===== src/rtl/add_rr_sched.sv =====
// add_rr_sched: round-robin scheduler that shares one add datapath
// between NUM_REQ requesters.
//
// One transaction is in flight at a time. The FSM runs IDLE -> ISSUE -> RESP.
//   IDLE  : grant the first requester with req_valid set, searching upward
//           from ptr. The chosen requester's operands are latched.
//   ISSUE : drive the latched operands to the adder. The sum is captured once
//           both din channels and dout complete a handshake.
//   RESP  : present the sum to the granted requester until it accepts.
//
// Ports
//   clk, rst                  clock and synchronous active-low reset
//   req_valid/req_ready       per-requester operand handshake
//                             (req_ready is one-hot or zero)
//   req_data                  slice i = {op1[W1], op0[W0]}
//   resp_valid/resp_ready     per-requester result handshake
//                             (resp_valid is one-hot or zero)
//   resp_data                 shared result bus
//   add_din0_*/add_din1_*     operand channels to the shared adder
//   add_dout_*                result channel from the shared adder
//   grant_id, busy            current grant index and activity flag
module add_rr_sched #(
    parameter int NUM_REQ = 4,
    parameter int W0      = 16,
    parameter int W1      = 16,
    parameter int WOUT    = 17,
    localparam int GW     = $clog2(NUM_REQ)
) (
    input  logic                      clk,
    input  logic                      rst,
    input  logic [NUM_REQ-1:0]        req_valid,
    output logic [NUM_REQ-1:0]        req_ready,
    input  logic [NUM_REQ*(W0+W1)-1:0] req_data,
    output logic [NUM_REQ-1:0]        resp_valid,
    input  logic [NUM_REQ-1:0]        resp_ready,
    output logic [WOUT-1:0]           resp_data,
    output logic [W0-1:0]             add_din0_data,
    output logic                      add_din0_valid,
    input  logic                      add_din0_ready,
    output logic [W1-1:0]             add_din1_data,
    output logic                      add_din1_valid,
    input  logic                      add_din1_ready,
    input  logic [WOUT-1:0]           add_dout_data,
    input  logic                      add_dout_valid,
    output logic                      add_dout_ready,
    output logic [GW-1:0]             grant_id,
    output logic                      busy
);

    localparam logic [1:0] S_IDLE  = 2'd0;
    localparam logic [1:0] S_ISSUE = 2'd1;
    localparam logic [1:0] S_RESP  = 2'd2;

    logic [1:0]      state;
    logic [GW-1:0]   ptr;
    logic [W0-1:0]   op0_p0;
    logic [W1-1:0]   op1_p0;
    logic [WOUT-1:0] sum_p1;

    logic            found;
    logic [GW-1:0]   win;
    logic [GW:0]     cand;
    logic [W0-1:0]   sel_op0;
    logic [W1-1:0]   sel_op1;
    logic            add_fire;

    // Round-robin search: the first requester at or above ptr wins,
    // wrapping modulo NUM_REQ.
    always_comb begin
        found = 1'b0;
        win   = '0;
        cand  = '0;
        for (int k = 0; k < NUM_REQ; k++) begin
            cand = {1'b0, ptr} + (GW+1)'(k);
            if (cand >= (GW+1)'(NUM_REQ)) begin
                cand = cand - (GW+1)'(NUM_REQ);
            end
            if (!found && req_valid[cand[GW-1:0]]) begin
                found = 1'b1;
                win   = cand[GW-1:0];
            end
        end
    end

    // Operand mux for the winning requester.
    always_comb begin
        sel_op0 = '0;
        sel_op1 = '0;
        for (int i = 0; i < NUM_REQ; i++) begin
            if (win == GW'(i)) begin
                sel_op0 = req_data[i*(W0+W1) +: W0];
                sel_op1 = req_data[i*(W0+W1)+W0 +: W1];
            end
        end
    end

    // Per-requester handshake strobes. Both are one-hot or zero.
    always_comb begin
        req_ready  = '0;
        resp_valid = '0;
        for (int i = 0; i < NUM_REQ; i++) begin
            req_ready[i]  = (state == S_IDLE) && found && (win == GW'(i));
            resp_valid[i] = (state == S_RESP) && (grant_id == GW'(i));
        end
    end

    assign add_fire       = add_dout_valid && add_din0_ready && add_din1_ready;
    assign add_din0_valid = (state == S_ISSUE);
    assign add_din1_valid = (state == S_ISSUE);
    assign add_dout_ready = (state == S_ISSUE);
    assign add_din0_data  = op0_p0;
    assign add_din1_data  = op1_p0;
    assign resp_data      = sum_p1;
    assign busy           = (state != S_IDLE);

    always_ff @(posedge clk) begin
        if (!rst) begin
            state    <= S_IDLE;
            ptr      <= '0;
            grant_id <= '0;
            op0_p0   <= '0;
            op1_p0   <= '0;
            sum_p1   <= '0;
        end else begin
            case (state)
                // p0: request accepted, operands latched
                S_IDLE: begin
                    if (found) begin
                        op0_p0   <= sel_op0;
                        op1_p0   <= sel_op1;
                        grant_id <= win;
                        ptr      <= (win == GW'(NUM_REQ-1)) ? '0 : win + 1'b1;
                        state    <= S_ISSUE;
                    end
                end
                // p1: adder handshake, sum captured unmodified
                S_ISSUE: begin
                    if (add_fire) begin
                        sum_p1 <= add_dout_data;
                        state  <= S_RESP;
                    end
                end
                S_RESP: begin
                    if (resp_ready[grant_id]) begin
                        state <= S_IDLE;
                    end
                end
                default: state <= S_IDLE;
            endcase
        end
    end

endmodule

===== config.mk =====
export PLATFORM = asap7
export DESIGN_NAME = add_rr_sched
export DESIGN_NICKNAME = d
export VERILOG_FILES = /design/src/rtl/add_rr_sched.sv
export SDC_FILE = /design/constraint.sdc
export NUM_CORES = 1
export LEC_CHECK = 0
export BUFFER_PORTS_ARGS = -buffer_cell BUFx2_ASAP7_75t_R
export CAP_MARGIN = 10
export CORE_MARGIN = 1
export CORE_UTILIZATION = 44
export CORNER = TC
export DETAILED_ROUTE_END_ITERATION = 16
export PLACE_DENSITY = 0.78
export SLEW_MARGIN = 20
export SYNTH_ARGS = -nofsm -noshare
export SYNTH_HDL_FRONTEND = slang
export SYNTH_SLANG_ARGS = --single-unit

===== constraint.sdc =====
# times in ps, capacitances in fF
create_clock -name clk -period 580 [get_ports clk]
set_input_delay 87 -clock clk [delete_from_list [all_inputs] [get_ports clk]]
set_output_delay 87 -clock clk [all_outputs]
set_load 1 [all_outputs]

# ---- After elaboration in Yosys (flattened, before gate mapping)
# Index checks and enable logic that the tools add are counted.
dict set report word_totals {
  regBits 55
  input_bits 158
  output_inout_bits 63
  elab_cells 93
}
dict set report classes {
  n_addsub 8
  magnitude_cmp 9
  n_eq_ne 11
  mux 35
  n_reduce_logical 24
}
# op count
set op_table {}
lappend op_table {{$mux 16} 8}
lappend op_table {{$mux 2} 12}
lappend op_table {{$lt 2x3->1 const B} 5}
lappend op_table {{$logic_and 1x1->1} 14}
lappend op_table {{$bmux 1 s2} 5}
lappend op_table {{$eq 2x2->1 const B} 5}
lappend op_table {{$ge 3x3->1 const B} 3}
lappend op_table {{$mux 1} 9}
lappend op_table {{$sub 2x1->2 const B} 4}
lappend op_table {{$add 2x2->3 const B} 2}
lappend op_table {{$eq 2x1->1 const B} 3}
lappend op_table {{$logic_not 2->1} 3}
lappend op_table {{$pmux 2 s3} 1}
lappend op_table {{$ne 2x1->1 const B} 2}
lappend op_table {{$reduce_and 2->1} 2}
lappend op_table {{$add 2x1->3 const B} 1}
lappend op_table {{$ge 2x3->1 const B} 1}
lappend op_table {{$logic_not 1->1} 3}
lappend op_table {{$reduce_and 3->1} 1}
lappend op_table {{$add 2x1->2 const B} 1}
lappend op_table {{$ne 2x2->1 const B} 1}
lappend op_table {{$reduce_bool 2->1} 1}

# ---- Depth between registers and ports, before layout
# Gate-level depths: netlist of run 1.
dict set report logic_depth {
  ltp_word 19
  ltp_mapped 8
  depth_no_buf 5
}

# ---- Least setup slack after synthesis of run 1
# No wires, ideal clock.
dict set report synth_path {
  kind {input to output}
  startpoint {in req_valid[3]}
  endpoint {out req_ready[0]}
  arrival_ps 243.1
  required_ps 493.0
  path_slack_ps 249.9
  path_stages 6
  n_path_buf 2
  cell_sequence {BUFx6f > OR2x2 > NAND2x1 > BUFx2 > OA21x2 > AND3x1}
}
dict set report synth_via {
  elab_chain_len 14
  word_cells_on_any_way 25
  classes_between {mux: 16; reduce/logical: 9}
}
# element line_no
set synth_rtl {}
lappend synth_rtl {{start: declaration} 31} ;# input logic [NUM_REQ-1:0] req_valid,
lappend synth_rtl {{$bmux 1 s2} 78} ;# if (!found && req_valid[cand[GW-1:0]]) begin
lappend synth_rtl {{$mux 1 (implied by the code)} 78}
lappend synth_rtl {{$mux 1} 78}
lappend synth_rtl {{$logic_not 1->1} 78}
lappend synth_rtl {{$logic_and 1x1->1} 78}
lappend synth_rtl {{$mux 1} 78}
lappend synth_rtl {{$logic_not 1->1} 78}
lappend synth_rtl {{$logic_and 1x1->1} 78}
lappend synth_rtl {{$mux 1} 78}
lappend synth_rtl {{$logic_not 1->1} 78}
lappend synth_rtl {{$logic_and 1x1->1} 78}
lappend synth_rtl {{$mux 2 or $mux 1 (tied branches)} 78}
lappend synth_rtl {{$logic_not 2->1 or $logic_and 1x1->1 (tied branches)} 102} ;# req_ready[i] = (state == S_IDLE) && found && (win == GW'(i));
lappend synth_rtl {{$logic_and 1x1->1 *} 102}
lappend synth_rtl {{end: declaration} 32} ;# output logic [NUM_REQ-1:0] req_ready,
# Mark *: on every way between the ends. The rest lies on a longest branch, timed or not. The select of a mux whose other input is x is not followed.

# ---- Worst setup path in the final report of run 1
dict set report layout_path {
  startpoint {reg ptr[0]}
  endpoint {out req_ready[3]}
}
dict set report layout_via {
  elab_chain_len 16
  word_cells_on_any_way 40
  classes_between {add/sub: 7; order compare: 4; eq/ne: 1; mux: 20; reduce/logical: 8}
}
# element line_no
set layout_rtl {}
lappend layout_rtl {{start: declaration} 55} ;# logic [GW-1:0] ptr;
lappend layout_rtl {{start signal: assignment} 132} ;# ptr <= (win == GW'(NUM_REQ-1)) ? '0 : win + 1'b1;
lappend layout_rtl {{branches (longest 15 deep; another with $add 2x1->3)} -}
lappend layout_rtl {{$logic_and 1x1->1 *} 102}
# Every way passes the cells marked *. The select of a mux whose other input is x is not followed.

==> summary.txt, run 1 <==
Status: finished, final reports clean
First-pass GRT wire length: 2510 um
Multi-input logic area: 31.78 um^2
Yosys warning total: 1
Final #Nets: 794
Max Slew Vio Count: 0
Max incr delay on CP: 86 ps
Vias: 5483
Synthesized cell area: 55.19 um^2
Static Leak: 0.06237 uW
Crit path time final: 434.0 ps
Hold EP: resp_data[13]
Port-buffer cells: 220
Top area cells in the synthesized netlist: DFFHQNx1, OA21x2, OA211x2
Most frequent cells after synthesis: OA21x2, OA211x2, INVx1, DFFHQNx1, BUFx2
Fill cells: 688
Type of origin of the critical path: flop
Terminus of the critical flop-to-flop path: add_din0_data[2]
Htree depth: 2
Pwr dens: 4956 nW/um^2
Ys async rst share: 0%
Most frequent cell after synthesis: OA21x2
Delay-heaviest family, CP: compound AO/OA/AOI/OAI gates
FF-to-FF Start: ptr[1]
Area grow syn2layout: 27.19%
Worst Path Arrival: 347 ps
Post-CTS setup buffers: 0
Unrepaired setup endpoints after global routing: no
Final Setup Violations: 0
Buf/Inv on CP: 1
WL M4: 191 um
Max capacitance violation total: 0
DIE AREA: 174.2 um^2
Detail Route Antenna Nets: 0
RePlAce Congestion: 0.5393
Register Area: 16.04 um^2
Num ports: 221
Hold Path Class: in -> reg
Worst-path maximum fanout: 33
R2R depth: 5
Hold path start: add_dout_data[13]
Slew @ Worst Pin: 229.8 ps
Vias per cell: 7.626
CP max stage cell: DFFHQNx1
Distinct cells, synth: 24
Clock Pin Slew Worst Setup and Hold Paths: 34 ps
Hold Vio Cnt, Final: 0
WL final: 1691 um
Dpl ws: 193.1 ps
Synth area leader: DFFHQNx1
Largest net degree at the start of global routing: 56
M2 wire length: 555 um
#FFs+latches synth: 55
Vias in the first global route: 5143
Worst Setup Path Type: reg -> out
Synth top area share: 29.06%
VDD IR-drop max: 0.002535 V
CTS tree: done
Grt total ovfl: 0
Die X: 13.20 um
Syn Inst Count: 456
R2R Setup Slk: 254 ps
Share of cells above drive strength 1: 70.17%
Fin crit share: 74.82%
Achievable Freq: 2304 MHz
Hold-fix buffers, CTS: 0
Sink Count: 55
Dpl cells: 711
Core Region: 123.1 um^2
Initial Util: 44.81%
M3 routed WL: 790 um
Avg Synthesized Cell Area: 0.1210 um^2
DP Wirelength: 1295 um
Residual DRC: 0
Crit path cell chain: NAND2x1, OA211x2, OA21x2, AND3x1, BUFx2
Gr usage total: 11.18%
Cts repair resizes: 0
Fin cells: 719
Antenna diodes: 0
Root buf cell: BUFx4
Dominant synthesized flop cell: DFFHQNx1
Setup ws final: 146.0 ps
Rows: 41
First DRT Iteration DRCs: 153
DRT Pass-1 Iters: 4
Per-cell routed wire length: 2.352 um
Clock Skew: 5.038 ps
Die Ht: 13.20 um
Max Buffers Root-to-Sink: 2
Sequential fraction of the synthesis area: 29.06%
Hold Path Stages: 2
Num CTS Buffers: 5
Worst setup EP type: primary output
Worst slew margin: 28.19%
Setup TNS: 0 ps
CP required: 493 ps
Clock Latency Late Sink: 62 ps
Hold slack: 51.54 ps
Syn_nets: 614
placed cells by master, fill, tap and decap left out:
master,n
AO21x1,24
OR2x2,2
BUFx4,5
OAI21x1,4
OR3x1,1
AO221x2,10
AO32x1,2
INVx1,60
AND3x1,9
INVx8,1
NAND2x1,6
INVx6,2
BUFx3,4
NOR2x1,3
AO221x1,23
INVx3,1
BUFx2,220
OR4x1,3
OA211x2,90
NAND2x2,1
OA21x2,105
DFFHQNx1,55
AND2x2,6
worst reg2reg max path, stage by stage (launching register included):
cell,delay (ps)
DFFHQNx1,90
INVx6,24
AO32x1,29
AO32x1,85
AO221x2,63
OA21x2,23
area by class of cell:
class	count	area share [%]
multi-input combinational	289	45.28
clock buffer	5	0.7270
timing repair buffer	224	23.35
clock inverter	3	0.4778
inverter	61	3.905
tap	82	3.407
sequential	55	22.85
worst max-delay path by stage:
stage / cells after the start / startpoint / end / slack, ps
after detailed placement: 5 / req_valid[3] / req_ready[2] / 193
after global routing: 5 / ptr[0] / req_ready[3] / 137
final: 5 / ptr[0] / req_ready[3] / 146
after global placement: 5 / req_valid[3] / req_ready[2] / 196
after CTS: 5 / ptr[0] / req_ready[3] / 151
after floorplan: 6 / req_valid[3] / req_ready[0] / 250
flip-flops by register name, indices dropped and copies added (netlist names):
register       cells
add_din1_data     16
ptr                2
grant_id           2
add_din0_data     16
resp_data         17
state              2
through the flow:
step                      instance area, um^2  power [uW]  util, %
final                                   70.19       347.9    57.00
after global routing                    70.19       358.3    57.00
after CTS                               70.19       348.1    57.00
after detailed placement                69.34       291.5    56.31
after global placement                  69.34       290.0    56.31
after floorplan                         55.19       258.8        -
routing by layer:
layer	track usage [%]	share of wire [%]	vias to the layer above
M1	-	-	2049
M2	23.14	33	2752
M3	22.39	47	520
M4	2.893	11	162
M5	6.443	9.1	0
M6	0	0	0
M7	0	0	-
kinds of logic (layout without fill, tap and decap cells):
family	count (synthesis)	after routing	share of synthesized area (%)
buffers and inverters	112	293	13.34
AOI/OAI and AO/OA	258	258	52.50
DFF	55	55	29.06
and+or+nand+nor	31	31	5.099
power breakdown:
part           internal (uW)  switching [uW]  leakage, uW
logic                   84.8            67.7       0.0490
clock network           19.5            41.1      0.00103
registers                129            5.67       0.0124
total                    233             114       0.0624
Power figures use the tool's default switching activity.
==> run 2: changes to the inputs <==
Clock period 580 ps to 410 ps, I/O delays scaled along.
==> summary.txt, run 2 (synthesis results as in run 1) <==
CP Launch Point: ptr[0]
Hold Path Stages: 2 (unchanged)
Seq pwr share: 38.6% (-0.2 points)
RePlAce Congestion: 0.5601 (+3.9%)
Worst Path Arrival: 326 ps (-21 ps)
Detail Route Antenna Nets: 0 (unchanged)
Slew @ Worst Pin: 186.0 ps (-43.82 ps)
Share of cells above drive strength 1: 70.50% (+0.32 points)
Fin crit share: 94.47%
Type of origin of the critical path: flop
Static Leak: 0.06323 uW (+1.4%)
Core Region: 123.1 um^2 (unchanged)
Vias: 5520 (+0.67%)
Internal power: 331.5 uW (+42%)
Per-cell routed wire length: 2.339 um (-0.55%)
Cts repair resizes: 0 (unchanged)
Max incr delay on CP: 85 ps (about the same)
Unrepaired setup endpoints after global routing: no
Pwr dens: 6951 nW/um^2 (+40%)
Max Buffers Root-to-Sink: 2 (unchanged)
First DRT Iteration DRCs: 184 (+20%)
Net Sw Frac: 33.00% (+0.11 points)
Clock Latency Late Sink: 62 ps (about the same)
Hold Path Class: in -> reg
Die X: 13.20 um (unchanged)
First-pass GRT wire length: 2561 um (+2.0%)
Residual DRC: 0 (unchanged)
Gr usage total: 11.35% (+0.16 points)
Rows: 41 (unchanged)
Grt total ovfl: 0 (unchanged)
WL final: 1698 um (+0.41%)
Clock power frac: 17.4% (about the same)
DIE AREA: 174.2 um^2 (unchanged)
Dpl cells: 718 (+0.98%)
VDD IR-drop max: 0.003495 V (+38%)
Final #Nets: 801 (+0.88%)
Hold Vio Cnt, Final: 0 (unchanged)
Largest net degree at the start of global routing: 56 (unchanged)
R2R depth: 5 (unchanged)
Comb power frac: 44.1% (+0.3 points)
Crit path time final: 387.3 ps
Fill cells: 709 (+3.1%)
Root buf cell: BUFx4
FF-to-FF Start: ptr[1]
Status: finished, final reports clean
CTS tree: done
CP max stage cell: DFFHQNx1
Clock Skew: 5.079 ps (+0.04090 ps)
Crit path cell chain: NAND2x1, AO21x1, OA21x2, AND3x1, BUFx2
Commonest non-fill, non-tap cells in the layout: BUFx2, OA21x2, OA211x2
Worst slew margin: 41.89% (+14 points)
Setup ws final: 22.66 ps (-123.4 ps)
Setup TNS: 0 ps (unchanged)
Hold path start: add_dout_data[3]
NetSw: 163.3 uW (+43%)
Largest register FFs: 17 (unchanged)
Hold slack: 24.36 ps (-27.18 ps)
Multi-input logic area: 31.78 um^2 (unchanged)
Finished Core Util: 57.83% (+0.83 points)
Num ports: 221 (unchanged)
Max capacitance violation total: 0 (unchanged)
Area grow syn2layout: 29.04%
Fin cells: 726 (+0.97%)
Final Setup Violations: 0 (unchanged)
Achievable Freq: 2582 MHz
Dpl ws: 76.19 ps (-116.9 ps)
Antenna diodes: 0 (unchanged)
Die Ht: 13.20 um (unchanged)
Worst Setup Path Type: reg -> out
Vias per cell: 7.603 (-0.30%)
Clock Pin Slew Worst Setup and Hold Paths: 36 ps (+2 ps)
Num CTS Buffers: 5 (unchanged)
Worst setup EP type: primary output
DRT Pass-1 Iters: 4 (unchanged)
CP required: 349 ps (-145 ps)
Worst-path maximum fanout: 20 (-39%)
DP Wirelength: 1308 um (+1.0%)
Max Slew Vio Count: 0 (unchanged)
Register Area: 16.04 um^2 (unchanged)
Commonest non-fill, non-tap cell in the layout: BUFx2
Initial Util: 44.81% (unchanged)
Htree depth: 2 (unchanged)
Hold-fix buffers, CTS: 0 (unchanged)
Sink Count: 55 (unchanged)
Vias in the first global route: 5312 (+3.3%)
Port-buffer cells: 220 (unchanged)
Post-CTS setup buffers: 0 (unchanged)
run 2: cell count changes in the layout (fill, tap and decap cells not counted), sizes merged:
| cell | before | now |
|---|---|---|
| BUF | 229 | 236 |
| CKINVDC | 0 | 2 |
| INV | 64 | 62 |
run 2: worst max-delay path: cells and delay by family, from the launching register on:
family / cells / cell delay (ps)
AOI/OAI and AO/OA: 2 / 86
DFF: 1 / 85
buffers and inverters: 1 / 20
and+or+nand+nor: 2 / 71
run 2: path summary, 6_finish.rpt:
check	endpoint	slack (ps)
worst max-delay path	req_ready[3]	23
worst min-delay path	resp_data[3]	24
worst min register to register	add_din0_data[15]	82
worst max register to register	add_din1_data[6]	85
run 2: final cells by class:
cell class / count / share of cell area [%]
sequential: 55 / 22.52
clock buffer: 5 / 0.7166
tap: 82 / 3.358
clock inverter: 3 / 1.044
timing repair buffer: 231 / 23.87
multi-input combinational: 289 / 44.64
inverter: 61 / 3.849
run 2: power groups by stage:
stage | logic [uW] | registers [uW] | clock network [uW]
5_1_grt | 228 | 192 | 90.5
2_1_floorplan | 171 | 195 | 0
3_5_place_dp | 217 | 198 | 0
4_1_cts | 218 | 191 | 86.2
6_report | 218 | 191 | 86.0
3_3_place_gp | 215 | 198 | 0
run 2: per-layer routing:
| layer | global-route usage (%) | up-vias | wire, um |
|---|---|---|---|
| M1 | - | 2063 | - |
| M6 | 0 | 0 | 0 |
| M5 | 7.193 | 0 | 173 |
| M2 | 23.82 | 2812 | 578 |
| M4 | 2.825 | 165 | 174 |
| M7 | 0 | - | 0 |
| M3 | 22.04 | 480 | 772 |
run 2: per-stage QoR:
stage | total power [uW] | instance area [um^2]
2_1_floorplan | 366.1 | 55.19
3_3_place_gp | 412.8 | 69.95
3_5_place_dp | 415.0 | 69.95
4_1_cts | 494.9 | 71.21
5_1_grt | 509.8 | 71.21
6_report | 494.9 | 71.21
==> run 3: changes to the inputs <==
Settings changed: CELL_PAD_IN_SITES_DETAIL_PLACEMENT set to 1, CELL_PAD_IN_SITES_GLOBAL_PLACEMENT set to 2, CORE_UTILIZATION 44 to 27, PLACE_DENSITY 0.78 to not set, PLACE_DENSITY_LB_ADDON set to 0.1.
==> summary.txt, run 3 (synthesis results as in run 1) <==
Max Slew Vio Count: 0 (unchanged)
Achievable Freq: 2596 MHz (+0.55%)
Antenna diodes: 0 (unchanged)
M2 wire length: 772 um (+34%)
Fill cells: 1297 (+83%)
Post-CTS setup buffers: 0 (unchanged)
Grt total ovfl: 0 (unchanged)
Per-cell routed wire length: 2.709 um (+16%)
Clock Skew: 5.438 ps (+0.3592 ps)
Commonest non-fill, non-tap cell in the layout: BUFx2
DRT Pass-1 Iters: 4 (unchanged)
Pwr dens: 7087 nW/um^2 (+2.0%)
Clock Pin Slew Worst Setup and Hold Paths: 36 ps (about the same)
Largest net degree at the start of global routing: 56 (unchanged)
Static Leak: 0.06366 uW (+0.68%)
Register Area: 16.04 um^2 (unchanged)
DP Wirelength: 1514 um (+16%)
CP max stage cell: DFFHQNx1
Share of cells above drive strength 1: 70.59% (+0.091 points)
Type of origin of the critical path: flop
Rows: 52 (+27%)
WL M4: 171 um (-1.7%)
Vias in the first global route: 5630 (+6.0%)
Area grow syn2layout: 29.96%
Sink Count: 55 (unchanged)
Worst Setup Path Type: reg -> out
Hold-fix buffers, CTS: 0 (unchanged)
M3 routed WL: 903 um (+17%)
Setup TNS: 0 ps (unchanged)
Largest register FFs: 17 (unchanged)
Worst-path maximum fanout: 20 (unchanged)
Max capacitance violation total: 0 (unchanged)
Multi-input logic area: 31.78 um^2 (unchanged)
Crit path time final: 385.2 ps (-2.134 ps)
Clock Latency Late Sink: 63 ps (about the same)
Final #Nets: 803 (+0.25%)
Worst setup EP type: primary output
Hold Path Class: in -> reg
Total power draw: 508.3 uW (+2.7%)
Max Buffers Root-to-Sink: 2 (unchanged)
Commonest non-fill, non-tap cells in the layout: BUFx2, OA21x2, OA211x2
Vias: 5512 (-0.14%)
Worst slew margin: 39.70% (-2.2 points)
DIE AREA: 265.6 um^2 (+52%)
WL final: 2032 um (+20%)
Die X: 16.30 um (+23%)
CP required: 349 ps (about the same)
Num CTS Buffers: 5 (unchanged)
Die Ht: 16.30 um (+23%)
Hold Vio Cnt, Final: 0 (unchanged)
Initial Util: 27.57% (-17 points)
Port-buffer cells: 220 (unchanged)
Num ports: 221 (unchanged)
Max incr delay on CP: 84 ps (about the same)
Worst Path Arrival: 324 ps (-2 ps)
RePlAce Congestion: 0.5358 (-4.3%)
Final Setup Violations: 0 (unchanged)
First DRT Iteration DRCs: 116 (-37%)
Residual DRC: 0 (unchanged)
First-pass GRT wire length: 2976 um (+16%)
Cts repair resizes: 0 (unchanged)
Delay-heaviest family, CP: compound AO/OA/AOI/OAI gates
Core Region: 200.2 um^2 (+63%)
Buf/Inv on CP: 1 (unchanged)
Unrepaired setup endpoints after global routing: no
Gr usage total: 9.092% (-2.3 points)
Vias per cell: 7.349 (-3.3%)
Crit path cell chain: NAND2x1, AO21x1, OA21x2, AND3x1, BUFx2
Htree depth: 2 (unchanged)
Status: finished, final reports clean
Slew @ Worst Pin: 193.0 ps (+6.993 ps)
Detail Route Antenna Nets: 0 (unchanged)
VDD IR-drop max: 0.001629 V (-53%)
Root buf cell: BUFx4
CTS tree: done
Fin crit share: 93.95% (-0.52 points)
## run 3: cell type report
cell class | instances | share of cell area [%]
Clock inverter | 2 | 0.3253
Multi-Input combinational cell | 289 | 44.32
Sequential cell | 55 | 22.36
Clock buffer | 6 | 0.9961
Timing Repair Buffer | 233 | 23.95
Tap cell | 104 | 4.229
Inverter | 61 | 3.822
## run 3: per-stage QoR
step | utilization, % | std cells | hold slack [ps] | cell area [um^2] | setup WS [ps]
after floorplan | - | 456 | 80.90 | 55.19 | 130.9
after global placement | 35.36 | 742 | 82.84 | 70.77 | 83.56
after detailed placement | 35.36 | 742 | 82.78 | 70.77 | 74.71
after CTS | 35.83 | 750 | 22.88 | 71.72 | 21.14
after global routing | 35.83 | 750 | 19.85 | 71.72 | 9.053
final | 35.83 | 750 | 25.62 | 71.72 | 24.80
## run 3: worst paths after layout
path,from,to,slack (ps),depth (start not counted)
max,ptr[0],req_ready[3],25,5
min reg2reg,add_din0_data[3],add_din0_data[3],82,3
min,add_dout_data[13],resp_data[13],26,2
max reg2reg,ptr[1],add_din1_data[6],77,5
## run 3: layer usage
layer  vias to the layer above  track usage [%]  share of wire [%]
M1                        2067                -                  -
M2                        2900            19.53                 38
M3                         387            17.60                 44
M4                         156            2.534                8.4
M5                           2            4.877                9.1
M6                           0                0                  0
M7                           -                0                  0
## run 3: power by group
group / total (uW) / internal, uW / switching (uW)
combinational: 222 / 122 / 99.8
clock: 95.9 / 36.2 / 59.7
sequential: 191 / 183 / 7.84
total: 508 / 341 / 167
